File: src/rtl/leddata_display.sv
// -----------------------------------------------------------------------------
// leddata_display
//   Memory-mapped eight-digit seven-segment display peripheral. It answers the
//   LED-data I/O window of the CPU address decoder, keeps one 6-bit control
//   register per digit and time-multiplexes the digits onto shared active-low
//   anode/cathode pins at a fixed scan rate.
//
//   Digit register layout: [3:0] hex value, [4] decimal point on,
//                          [5] digit enable.
//
// Ports
//   clock        system clock, all state on rising edge
//   reset        asynchronous active-low reset, clears all state
//   leddatactrl  chip select from the address decoder
//   iowrite      CPU I/O write strobe
//   ioread       CPU I/O read strobe
//   ledaddr      digit select (CPU address bits [6:4])
//   ledwdata     CPU write data, only [5:0] are stored
//   ioread_data  combinational readback of the selected digit register
//   seg_an       digit anodes, active-low, bit i = digit i
//   seg_cat      cathodes, active-low, [0]=a .. [6]=g, [7]=dp
//
// Parameter
//   SCAN_DIV     clock cycles each digit stays lit (2 .. 2**20)
// -----------------------------------------------------------------------------

// -----------------------------------------------------------------------------
// leddata_display_chk
//   Run-time properties of the pin outputs: at most one anode driven at any
//   time, and a blank slot always blanks the cathodes as well.
// -----------------------------------------------------------------------------
module leddata_display_chk (
  input logic       clock,
  input logic       reset,
  input logic [7:0] seg_an,
  input logic [7:0] seg_cat
);

  // Never two digits lit at once.
  a_one_anode: assert property (@(posedge clock) disable iff (!reset)
    $onehot0(~seg_an));

  // When no anode is driven the cathodes are released too.
  a_blank_cat: assert property (@(posedge clock) disable iff (!reset)
    (seg_an == 8'hFF) |-> (seg_cat == 8'hFF));

endmodule

module leddata_display #(
  parameter int SCAN_DIV = 20000
) (
  input  logic        clock,
  input  logic        reset,
  input  logic        leddatactrl,
  input  logic        iowrite,
  input  logic        ioread,
  input  logic [2:0]  ledaddr,
  input  logic [31:0] ledwdata,
  output logic [15:0] ioread_data,
  output logic [7:0]  seg_an,
  output logic [7:0]  seg_cat
);

  // Last count value of a digit slot; 20 bits cover the largest legal divider.
  localparam logic [19:0] CNT_LAST = 20'(SCAN_DIV - 1);

  // Digit register field positions.
  localparam int EN_BIT = 5;
  localparam int DP_BIT = 4;

  // ---------------------------------------------------------------------------
  // Standard hex glyphs, active-low segments g..a (decimal point not included).
  // ---------------------------------------------------------------------------
  function automatic logic [6:0] hex_glyph(input logic [3:0] value);
    logic [6:0] glyph;
    case (value)
      4'h0:    glyph = 7'h40;
      4'h1:    glyph = 7'h79;
      4'h2:    glyph = 7'h24;
      4'h3:    glyph = 7'h30;
      4'h4:    glyph = 7'h19;
      4'h5:    glyph = 7'h12;
      4'h6:    glyph = 7'h02;
      4'h7:    glyph = 7'h78;
      4'h8:    glyph = 7'h00;
      4'h9:    glyph = 7'h10;
      4'hA:    glyph = 7'h08;
      4'hB:    glyph = 7'h03;
      4'hC:    glyph = 7'h46;
      4'hD:    glyph = 7'h21;
      4'hE:    glyph = 7'h06;
      4'hF:    glyph = 7'h0E;
      default: glyph = 7'h7F;
    endcase
    return glyph;
  endfunction

  // ---------------------------------------------------------------------------
  // State
  // ---------------------------------------------------------------------------
  logic [5:0]  digit_q [8];
  logic [5:0]  digit_d [8];
  logic [19:0] cnt_q;
  logic [19:0] cnt_d;
  logic [2:0]  idx_q;
  logic [2:0]  idx_d;
  logic [7:0]  seg_an_q;
  logic [7:0]  seg_an_d;
  logic [7:0]  seg_cat_q;
  logic [7:0]  seg_cat_d;

  logic        wr_en_s;
  logic        rd_en_s;
  logic [5:0]  cur_digit_s;

  // The upper write-data bits carry no register state.
  logic        unused_wdata_s;
  assign unused_wdata_s = ^ledwdata[31:6];

  assign wr_en_s     = leddatactrl & iowrite;
  assign rd_en_s     = leddatactrl & ioread;
  assign cur_digit_s = digit_q[idx_q];

  // Register file next state: one digit updated per selected write.
  always_comb begin
    digit_d = digit_q;
    if (wr_en_s) begin
      digit_d[ledaddr] = ledwdata[5:0];
    end else begin
      digit_d = digit_q;
    end
  end

  // Register file storage.
  always_ff @(posedge clock or negedge reset) begin
    if (!reset) begin
      for (int i = 0; i < 8; i++) begin
        digit_q[i] <= 6'b000000;
      end
    end else begin
      digit_q <= digit_d;
    end
  end

  // Readback shows the stored (pre-write) value, so a simultaneous read and
  // write returns the old contents during the write cycle.
  always_comb begin
    ioread_data = 16'h0000;
    if (rd_en_s) begin
      ioread_data = {10'b0000000000, digit_q[ledaddr]};
    end else begin
      ioread_data = 16'h0000;
    end
  end

  // Scan timing next state: slot counter, digit index advances on slot end.
  always_comb begin
    cnt_d = cnt_q;
    idx_d = idx_q;
    if (cnt_q == CNT_LAST) begin
      cnt_d = 20'd0;
      idx_d = idx_q + 3'd1;
    end else begin
      cnt_d = cnt_q + 20'd1;
      idx_d = idx_q;
    end
  end

  // Scan timing storage.
  always_ff @(posedge clock or negedge reset) begin
    if (!reset) begin
      cnt_q <= 20'd0;
      idx_q <= 3'd0;
    end else begin
      cnt_q <= cnt_d;
      idx_q <= idx_d;
    end
  end

  // Pin pattern for the digit currently being scanned. A disabled digit keeps
  // its slot but drives nothing, so the frame timing does not depend on which
  // digits are enabled.
  always_comb begin
    seg_an_d  = 8'hFF;
    seg_cat_d = 8'hFF;
    if (cur_digit_s[EN_BIT]) begin
      seg_an_d  = ~(8'd1 << idx_q);
      seg_cat_d = {~cur_digit_s[DP_BIT], hex_glyph(cur_digit_s[3:0])};
    end else begin
      seg_an_d  = 8'hFF;
      seg_cat_d = 8'hFF;
    end
  end

  // Registered pin drivers; reset blanks the display immediately.
  always_ff @(posedge clock or negedge reset) begin
    if (!reset) begin
      seg_an_q  <= 8'hFF;
      seg_cat_q <= 8'hFF;
    end else begin
      seg_an_q  <= seg_an_d;
      seg_cat_q <= seg_cat_d;
    end
  end

  assign seg_an  = seg_an_q;
  assign seg_cat = seg_cat_q;

  leddata_display_chk u_chk (
    .clock   (clock),
    .reset   (reset),
    .seg_an  (seg_an_q),
    .seg_cat (seg_cat_q)
  );

endmodule

File: config.mk
export PLATFORM = asap7
export DESIGN_NAME = leddata_display
export DESIGN_NICKNAME = d
export VERILOG_FILES = /design/src/rtl/leddata_display.sv
export SDC_FILE = /design/constraint.sdc
export NUM_CORES = 1
export LEC_CHECK = 0
export BUFFER_PORTS_ARGS = -buffer_cell BUFx2_ASAP7_75t_R
export CAP_MARGIN = 20
export CELL_PAD_IN_SITES_DETAIL_PLACEMENT = 1
export CELL_PAD_IN_SITES_GLOBAL_PLACEMENT = 1
export CORE_MARGIN = 0.5
export CORE_UTILIZATION = 39
export CORNER = WC
export CTS_CLUSTER_SIZE = 12
export DETAILED_ROUTE_END_ITERATION = 10
export HOLD_SLACK_MARGIN = 12.0
export PLACE_DENSITY_LB_ADDON = 0.1
export SETUP_SLACK_MARGIN = 10.0
export SLEW_MARGIN = 40
export SYNTH_ARGS = -nofsm -noshare
export SYNTH_HDL_FRONTEND = slang
export SYNTH_HIERARCHICAL = 1
export SYNTH_MINIMUM_KEEP_SIZE = 0
export SYNTH_SLANG_ARGS = --single-unit
export TNS_END_PERCENT = 10
File: constraint.sdc
# times in ps, capacitances in fF
create_clock -name clock -period 1750 [get_ports clock]
set_input_delay 350 -clock clock [delete_from_list [all_inputs] [get_ports clock]]
set_output_delay 350 -clock clock [all_outputs]
set_load 5 [all_outputs]
==> impl_metrics.env, run 1 <==
export IMPL_cts_resized_gates=0
export IMPL_yosys_top_cells_area="DFFASRHQNx1, AO21x1, OA211x2, NAND2x1, NOR2x1"
export IMPL_remaining_drc_errors=0
export IMPL_coreArea_sq_um=178
export IMPL_grt_pass1_wl_um=2480
export IMPL_synthXorXnorAreaFrac_pct=3.18
export IMPL_areaGrowthSynthToFinish_pct=15.7
export IMPL_synth_top_area_share_pct=46.4
export IMPL_overflow=0
export IMPL_io_pins=72
export IMPL_grt_pass1_vias=4750
export IMPL_fin_nets=672
export IMPL_p_total_uw=124
export IMPL_clock_latency_ps=101
export IMPL_synth_area_leader_cell="DFFASRHQNx1"
export IMPL_port_buffers=35
export IMPL_cts_tree="done"
export IMPL_wirelength_um=1590
export IMPL_crit_path_max_incr_delay_ps=113
export IMPL_seq_area_frac_synth_pct=46.4
export IMPL_critical_path_endpoint="ioread_data[2]"
export IMPL_p_leak_uw=0.738
export IMPL_path_depth=7
export IMPL_rows=49
export IMPL_synthDistinctLibCells=34
export IMPL_fin_crit_sh_pct=63.0
export IMPL_cp_required_ps=1400
export IMPL_async_flop_share_pct=100
export IMPL_critPathArrivalTime_ps=753
export IMPL_max_cap_violations=0
export IMPL_period_minus_slack_ps=1103
export IMPL_min_path_type="flip-flop to flip-flop"
export IMPL_n_fill_cell=1210
export IMPL_ys_flop_type="DFFASRHQNx1"
export IMPL_synth_compound_area_share_pct=18.0
export IMPL_whs_path_depth=1
export IMPL_die_area_sq_um=210
export IMPL_fin_skew_ps=9.33
export IMPL_htree_levels=3
export IMPL_synth_area_sq_um=71.0
export IMPL_postCtsSetupBuffers=0
export IMPL_layout_common_cells="DFFASRHQNx1, TIEHIx1, AO21x1"
export IMPL_crit_chain="BUFx2 -> BUFx2 -> NAND2x1 -> OA211x2 -> OR4x1 -> AND3x1 -> BUFx2"
export IMPL_crit_family="buffers and inverters"
export IMPL_tns_ps=0
export IMPL_ys_seq_elements=87
export IMPL_dpl_hpwl_um=1160
export IMPL_die_h_um=14.5
export IMPL_worst_r2r_endpoint="cnt_q[19]$_DFF_PN0_"
export IMPL_yosysWarnings=32
export IMPL_hold_buffers=0
export IMPL_numCtsBuffers=9
export IMPL_ant_nets=0
export IMPL_r2r_start="cnt_q[0]$_DFF_PN0_"
export IMPL_drt_iter0_drc=112
export IMPL_antenna_cells=0
export IMPL_p_per_area_mw_per_mm2=1510
export IMPL_vias=5020
export IMPL_gp_congestion=0.556
export IMPL_grt_max_degree=38
export IMPL_cts_root_buf="BUFx4"
export IMPL_tightest_slew_ps=183
export IMPL_hold_violations=0
export IMPL_r2r_slack_ps=1111
export IMPL_slew_headroom_pct=42.9
export IMPL_layout_drive_gt1_share_pct=26.2
export IMPL_first_pass_iters=3
export IMPL_outcome="complete, no violations"
export IMPL_cp_common_cell="BUFx2"
export IMPL_start_kind="input pin"
export IMPL_clkTransAtPathRegs_ps=50
export IMPL_synth_comb_area_leader="simple AND/OR/NAND/NOR gates"
export IMPL_end_kind="output pin"
export IMPL_grt_usage_pct=9.48
export IMPL_cp_max_fo=24
export IMPL_synth_cells=513
export IMPL_rr_worst_depth=7
export IMPL_syn_area_per_cell_sq_um=0.138
export IMPL_max_clock_freq_mhz=906
export IMPL_post_synth_and_or_nand_nor_area_fraction_pct=25.2
export IMPL_ir_drop_mv=0.433
export IMPL_cp_slowest_cell="BUFx2"
export IMPL_synth_fa_ha_area_share_pct=0.185
export IMPL_setup_violations_final=0
export IMPL_wl_per_cell_um=2.17
export IMPL_rsz0062_at_grt="no"
export IMPL_initial_core_util_pct=39.9
export IMPL_critPathBufInv=3
export IMPL_crit_type="input pin to output pin"
export IMPL_clockBufferDepth=2
export IMPL_viasPerCell=6.83
export IMPL_placed_cells=713
export IMPL_die_x_um=14.5
export IMPL_cts_sinks=87
export IMPL_cp_startpoint="ledaddr[0]"
export IMPL_stdcell_count=735
export IMPL_finalMaxSlewViolations=0
[cells by family (layout without fill, tap and decap cells)]
kind of cell,Yosys count,in the layout
simple gates,196,196
compound gates,124,124
buf+inv,89,118
flops,87,87
xor+xnor,14,14
other cells,2,97
fa+ha+maj,1,1
[per-layer routing]
| layer | wire length [um] | vias up | GRT usage (%) |
|---|---|---|---|
| M2 | 669 | 2905 | 22.5 |
| M1 | - | 1869 | - |
| M5 | 33 | 0 | 2.69 |
| M3 | 802 | 217 | 19.3 |
| M4 | 88 | 29 | 1.70 |
| M7 | 0 | - | 0 |
| M6 | 0 | 0 | 0 |
[flip-flops by register name, summed over array words and instances (netlist names)]
register	cells
seg_an	8
digit_q	48
idx_q	3
cnt_q	20
seg_cat	8
[report_power, final]
group,switching (uW),internal (uW),leakage [uW]
Combinational,20.4,20.2,0.501
Sequential,6.82,48.2,0.210
Clock,18.4,9.59,0.0275
[worst min path at each step]
stage,from,slack [ps],to
detailed placement,cnt_q[19]$_DFF_PN0_,88,cnt_q[19]$_DFF_PN0_
global route,cnt_q[19]$_DFF_PN0_,89,cnt_q[19]$_DFF_PN0_
CTS,cnt_q[19]$_DFF_PN0_,88,cnt_q[19]$_DFF_PN0_
global placement,cnt_q[19]$_DFF_PN0_,88,cnt_q[19]$_DFF_PN0_
floorplan,cnt_q[19]$_DFF_PN0_,83,cnt_q[19]$_DFF_PN0_
finish,cnt_q[19]$_DFF_PN0_,88,cnt_q[19]$_DFF_PN0_
[cells in the mapped netlist (3+ instances only)]
library cell / count
OAI21x1: 7
OR2x2: 3
NAND2x1: 43
AND2x2: 28
XOR2x2: 10
OA211x2: 33
BUFx2: 34
OA21x2: 17
OR3x1: 33
AND3x1: 14
OR4x1: 10
DFFASRHQNx1: 87
INVx1: 55
AO21x1: 57
NOR2x1: 43
AND4x1: 12
XNOR2x2: 3
AO221x1: 3
[area by class of cell]
type | count | area (sq um) | share of cell area (%)
sequential | 87 | 33.0 | 40.1
clock inverter | 7 | 1.59 | 1.93
multi-input combinational | 335 | 33.1 | 40.2
inverter | 55 | 2.42 | 2.94
tie | 97 | 4.24 | 5.16
clock buffer | 9 | 0.919 | 1.12
timing repair buffer | 47 | 4.13 | 5.02
tap | 98 | 2.86 | 3.48
[per-stage QoR]
stage | area, sq um | utilization, % | worst slack (ps) | hold WS, ps
after floorplan | 75.2 | - | 783 | 82.6
after global placement | 78.4 | 44.1 | 649 | 87.7
after detailed placement | 79.0 | 44.4 | 648 | 88.1
after CTS | 81.5 | 45.8 | 647 | 87.7
after global routing | 82.2 | 46.2 | 630 | 89.4
final | 82.2 | 46.2 | 647 | 88.0
(Power assumes the default switching activity.)
==> run 2: changes to the inputs <==
clock period = 990 ps   (was 1750 ps; I/O delays follow)
==> impl_metrics.env, run 2 (synthesized netlist as in run 1, its figures left out) <==
export IMPL_vias=5085
export IMPL_clock_latency_ps=99
export IMPL_rsz0062_at_grt="no"
export IMPL_postCtsSetupBuffers=0
export IMPL_first_pass_iters=4
export IMPL_fin_nets=681
export IMPL_critical_path_endpoint="ioread_data[2]"
export IMPL_worst_r2r_endpoint="cnt_q[19]$_DFF_PN0_"
export IMPL_setup_violations_final=0
export IMPL_grt_pass1_vias=4807
export IMPL_clockBufferDepth=2
export IMPL_fin_skew_ps=8.75
export IMPL_die_x_um=14.5
export IMPL_numCtsBuffers=9
export IMPL_initial_core_util_pct=39.9
export IMPL_fin_hold_ws_ps=87.0
export IMPL_antenna_cells=0
export IMPL_min_path_type="flip-flop to flip-flop"
export IMPL_largestRegisters="digit_q (48), cnt_q (20)"
export IMPL_remaining_drc_errors=0
export IMPL_die_h_um=14.5
export IMPL_place_area_sq_um=79.3
export IMPL_viasPerCell=6.83
export IMPL_setup_ws_ps=195
export IMPL_rows=49
export IMPL_cts_tree="done"
export IMPL_max_cap_violations=0
export IMPL_period_minus_slack_ps=795
export IMPL_tns_ps=0
export IMPL_crit_chain="BUFx2 -> INVx1 -> AND2x2 -> OA211x2 -> OR4x1 -> AND3x1 -> BUFx2"
export IMPL_dpl_worst_slack_ps=193
export IMPL_finalMaxSlewViolations=0
export IMPL_final_area_sq_um=82.5
export IMPL_tightest_slew_ps=182
export IMPL_cp_max_fo=15
export IMPL_ir_drop_mv=0.884
export IMPL_die_area_sq_um=210
export IMPL_hold_buffers=0
export IMPL_cts_resized_gates=0
export IMPL_grt_max_degree=31
export IMPL_crit_path_max_incr_delay_ps=73
export IMPL_ant_nets=0
export IMPL_cp_required_ps=792
export IMPL_wl_per_cell_um=2.21
export IMPL_r2r_slack_ps=349
export IMPL_largest_reg_flops=48
export IMPL_hold_violations=0
export IMPL_areaGrowthSynthToFinish_pct=16.2
export IMPL_rr_worst_depth=7
export IMPL_layout_common_cells="DFFASRHQNx1, TIEHIx1, AO21x1"
export IMPL_cts_sinks=87
export IMPL_cp_startpoint="ledaddr[2]"
export IMPL_cp_slowest_cell="INVx1"
export IMPL_htree_levels=3
export IMPL_drt_iter0_drc=143
export IMPL_grt_usage_pct=9.75
export IMPL_grt_pass1_wl_um=2550
export IMPL_critPathArrivalTime_ps=597
export IMPL_io_pins=72
export IMPL_wirelength_um=1640
export IMPL_p_total_uw=222
export IMPL_clkTransAtPathRegs_ps=48
export IMPL_cp_common_cell="BUFx2"
export IMPL_slew_headroom_pct=43.3
export IMPL_r2r_start="cnt_q[0]$_DFF_PN0_"
export IMPL_p_per_area_mw_per_mm2=2690
export IMPL_port_buffers=35
export IMPL_coreArea_sq_um=178
export IMPL_n_fill_cell=1218
export IMPL_fin_crit_sh_pct=80.3
export IMPL_start_kind="input pin"
export IMPL_outcome="complete, no violations"
export IMPL_dpl_hpwl_um=1180
export IMPL_top_register="digit_q"
export IMPL_overflow=0
export IMPL_gp_congestion=0.575
export IMPL_p_leak_uw=0.763
export IMPL_crit_type="input pin to output pin"
export IMPL_end_kind="output pin"
export IMPL_layout_drive_gt1_share_pct=27.1
export IMPL_max_clock_freq_mhz=1260
export IMPL_cts_root_buf="BUFx4"
==> run 2: cell types whose count changed in the layout (fill, tap and decap cells not counted), sizes merged <==
cell,change
BUF,+10
CKINVDC,-3
INV,+2
==> run 2: worst min-delay path by stage <==
stage          slack (ps)             endpoint  depth (start not counted)                start
6_report               87  cnt_q[19]$_DFF_PN0_                          1  cnt_q[19]$_DFF_PN0_
5_1_grt                92  cnt_q[19]$_DFF_PN0_                          1  cnt_q[19]$_DFF_PN0_
4_1_cts                89  cnt_q[19]$_DFF_PN0_                          1  cnt_q[19]$_DFF_PN0_
3_5_place_dp           90  cnt_q[19]$_DFF_PN0_                          1  cnt_q[19]$_DFF_PN0_
3_3_place_gp           87  cnt_q[19]$_DFF_PN0_                          1  cnt_q[19]$_DFF_PN0_
2_1_floorplan          83  cnt_q[19]$_DFF_PN0_                          1  cnt_q[19]$_DFF_PN0_
==> run 2: final cells by class <==
cell class | instances | area [sq um] | area share [%]
Clock buffer | 10 | 1.12 | 1.36
Clock inverter | 6 | 0.846 | 1.02
Inverter | 55 | 2.41 | 2.91
Multi-Input combinational cell | 335 | 33.1 | 40.1
Sequential cell | 87 | 33.0 | 40.0
Tap cell | 98 | 2.86 | 3.46
Tie cell | 97 | 4.24 | 5.14
Timing Repair Buffer | 56 | 5.00 | 6.06
==> run 2: through the flow <==
step | std cells | utilization (%)
after floorplan | 608 | -
after global placement | 712 | 44.1
after detailed placement | 716 | 44.6
after CTS | 732 | 45.7
after global routing | 744 | 46.4
final | 744 | 46.4
==> run 2: power breakdown <==
| part | leakage (uW) | switching [uW] | total [uW] | internal [uW] |
|---|---|---|---|---|
| registers | 0.210 | 11.8 | 97.1 | 85.1 |
| logic | 0.523 | 36.6 | 73.1 | 36.0 |
| clock network | 0.0299 | 32.1 | 51.7 | 19.6 |
| total | 0.763 | 80.4 | 222 | 141 |
==> run 2: worst max-delay path, delay by kind of cell <==
kind,cells,cell delay (ps)
buf+inv,3,173
compound gates,1,63
simple gates,3,156
==> run 2: per-layer routing <==
metal	track usage (%)	routed length (um)	vias up
M1	-	-	1888
M7	0	0	-
M4	1.68	91	28
M3	20.0	838	220
M6	0	0	0
M5	2.47	27	0
M2	23.3	684	2949
==> run 3: changes to the inputs <==
clock period = 755 ps   (was 990 ps; I/O delays follow)
==> impl_metrics.env, run 3 (synthesized netlist as in run 1, its figures left out) <==
export IMPL_vias=5080
export IMPL_fin_skew_ps=8.81
export IMPL_fin_nets=678
export IMPL_critical_path_endpoint="ioread_data[2]"
export IMPL_cts_sinks=87
export IMPL_register_area_sq_um=33.0
export IMPL_gp_congestion=0.559
export IMPL_r2r_start="cnt_q[0]$_DFF_PN0_"
export IMPL_largest_reg_flops=48
export IMPL_critPathBufInv=3
export IMPL_rows=49
export IMPL_cp_required_ps=604
export IMPL_max_clock_freq_mhz=1540
export IMPL_rr_worst_depth=7
export IMPL_cts_resized_gates=0
export IMPL_grt_usage_pct=9.76
export IMPL_end_kind="output pin"
export IMPL_cts_root_buf="BUFx4"
export IMPL_p_switching_uw=109
export IMPL_crit_family="simple AND/OR/NAND/NOR gates"
export IMPL_outcome="complete, no violations"
export IMPL_max_cap_violations=0
export IMPL_htree_levels=3
export IMPL_slew_headroom_pct=44.5
export IMPL_postCtsSetupBuffers=0
export IMPL_clock_latency_ps=100
export IMPL_worst_r2r_endpoint="cnt_q[19]$_DFF_PN0_"
export IMPL_areaGrowthSynthToFinish_pct=16.8
export IMPL_min_path_type="input pin to asynchronous set/reset pin"
export IMPL_setup_violations_final=0
export IMPL_p_total_uw=291
export IMPL_port_buffers=35
export IMPL_io_pins=72
export IMPL_antenna_cells=0
export IMPL_start_kind="input pin"
export IMPL_grt_pass1_vias=4890
export IMPL_r2r_slack_ps=116
export IMPL_die_area_sq_um=210
export IMPL_remaining_drc_errors=0
export IMPL_initial_core_util_pct=39.9
export IMPL_cts_tree="done"
export IMPL_rsz0062_at_grt="no"
export IMPL_cp_common_cell="BUFx2"
export IMPL_numCtsBuffers=9
export IMPL_fin_crit_sh_pct=85.9
export IMPL_drt_iter0_drc=140
export IMPL_p_int_uw=182
export IMPL_pwr_share_clk_pct=23.7
export IMPL_wirelength_um=1630
export IMPL_p_seq_share_pct=43.8
export IMPL_tns_ps=0
export IMPL_clockBufferDepth=2
export IMPL_cp_slowest_cell="AND2x2"
export IMPL_top_register="digit_q"
export IMPL_period_minus_slack_ps=648
export IMPL_path_depth=7
export IMPL_p_per_area_mw_per_mm2=3510
export IMPL_tightest_slew_ps=177
export IMPL_finalMaxSlewViolations=0
export IMPL_cp_max_fo=14
export IMPL_combinationalPowerShare_pct=32.6
export IMPL_grt_pass1_wl_um=2570
export IMPL_p_sw_share_pct=37.3
export IMPL_grt_max_degree=31
export IMPL_first_pass_iters=4
export IMPL_wl_per_cell_um=2.20
export IMPL_postLayoutCoreUtil_pct=46.6
export IMPL_layout_drive_gt1_share_pct=26.7
export IMPL_largestRegisters="digit_q (48), cnt_q (20)"
export IMPL_hold_violations=0
export IMPL_dpl_hpwl_um=1170
export IMPL_die_x_um=14.5
export IMPL_ant_nets=0
export IMPL_hold_buffers=0
export IMPL_wl_m4_um=102
export IMPL_critPathArrivalTime_ps=497
export IMPL_ir_drop_mv=1.18
export IMPL_clkTransAtPathRegs_ps=47
export IMPL_die_h_um=14.5
export IMPL_m2_length_um=677
export IMPL_cp_startpoint="ledaddr[2]"
export IMPL_wl_m3_um=822
export IMPL_coreArea_sq_um=178
export IMPL_crit_chain="BUFx2 -> BUFx2 -> AND2x2 -> OA211x2 -> OR4x1 -> AND3x1 -> BUFx2"
export IMPL_n_fill_cell=1175
export IMPL_viasPerCell=6.86
export IMPL_multi_input_area_sq_um=33.1
export IMPL_layout_common_cells="DFFASRHQNx1, TIEHIx1, AO21x1"
export IMPL_p_leak_uw=0.756
export IMPL_crit_path_max_incr_delay_ps=66
export IMPL_crit_type="input pin to output pin"
export IMPL_overflow=0
==> run 3: layout make-up <==
| type | instances | share of cell area, % |
|---|---|---|
| tap | 98 | 3.45 |
| clock inverter | 7 | 2.07 |
| multi-input combinational | 335 | 39.9 |
| clock buffer | 9 | 1.11 |
| tie | 97 | 5.12 |
| timing repair buffer | 53 | 5.71 |
| inverter | 55 | 2.90 |
| sequential | 87 | 39.8 |
==> run 3: routing by layer <==
layer | track usage [%] | share of wire [%]
M2 | 22.9 | 41
M3 | 20.2 | 50
M4 | 1.93 | 6.2
M5 | 2.53 | 1.9
M6 | 0 | 0
M7 | 0 | 0
==> run 3: how the worst min path moves through the flow <==
| stage | start | endpoint | slack, ps | cells after the start |
|---|---|---|---|---|
| final | reset | digit_q[11]$_DFFE_PN0P_ | 50 | 1 |
| after global routing | reset | digit_q[11]$_DFFE_PN0P_ | 41 | 1 |
| after CTS | reset | digit_q[11]$_DFFE_PN0P_ | 46 | 1 |
| after detailed placement | cnt_q[19]$_DFF_PN0_ | cnt_q[19]$_DFF_PN0_ | 90 | 1 |
| after global placement | cnt_q[19]$_DFF_PN0_ | cnt_q[19]$_DFF_PN0_ | 87 | 1 |
| after floorplan | cnt_q[19]$_DFF_PN0_ | cnt_q[19]$_DFF_PN0_ | 83 | 1 |
==> run 3: power by group through the flow <==
stage	sequential (uW)	clock, uW	combinational (uW)
final	128	69.0	94.9
after global routing	129	73.7	100
after CTS	128	70.2	94.4
after detailed placement	130	0	94.0
after global placement	130	0	92.0
after floorplan	127	0	78.9
==> run 3: per-stage QoR <==
step	worst slack (ps)	instances	hold slack (ps)	instance area [sq um]
after floorplan	144	608	82.6	75.2
after global placement	96.7	715	87.5	78.8
after detailed placement	93.0	717	89.7	79.4
after CTS	92.3	733	45.6	82.1
after global routing	97.4	741	41.0	82.9
final	107	741	50.2	82.9
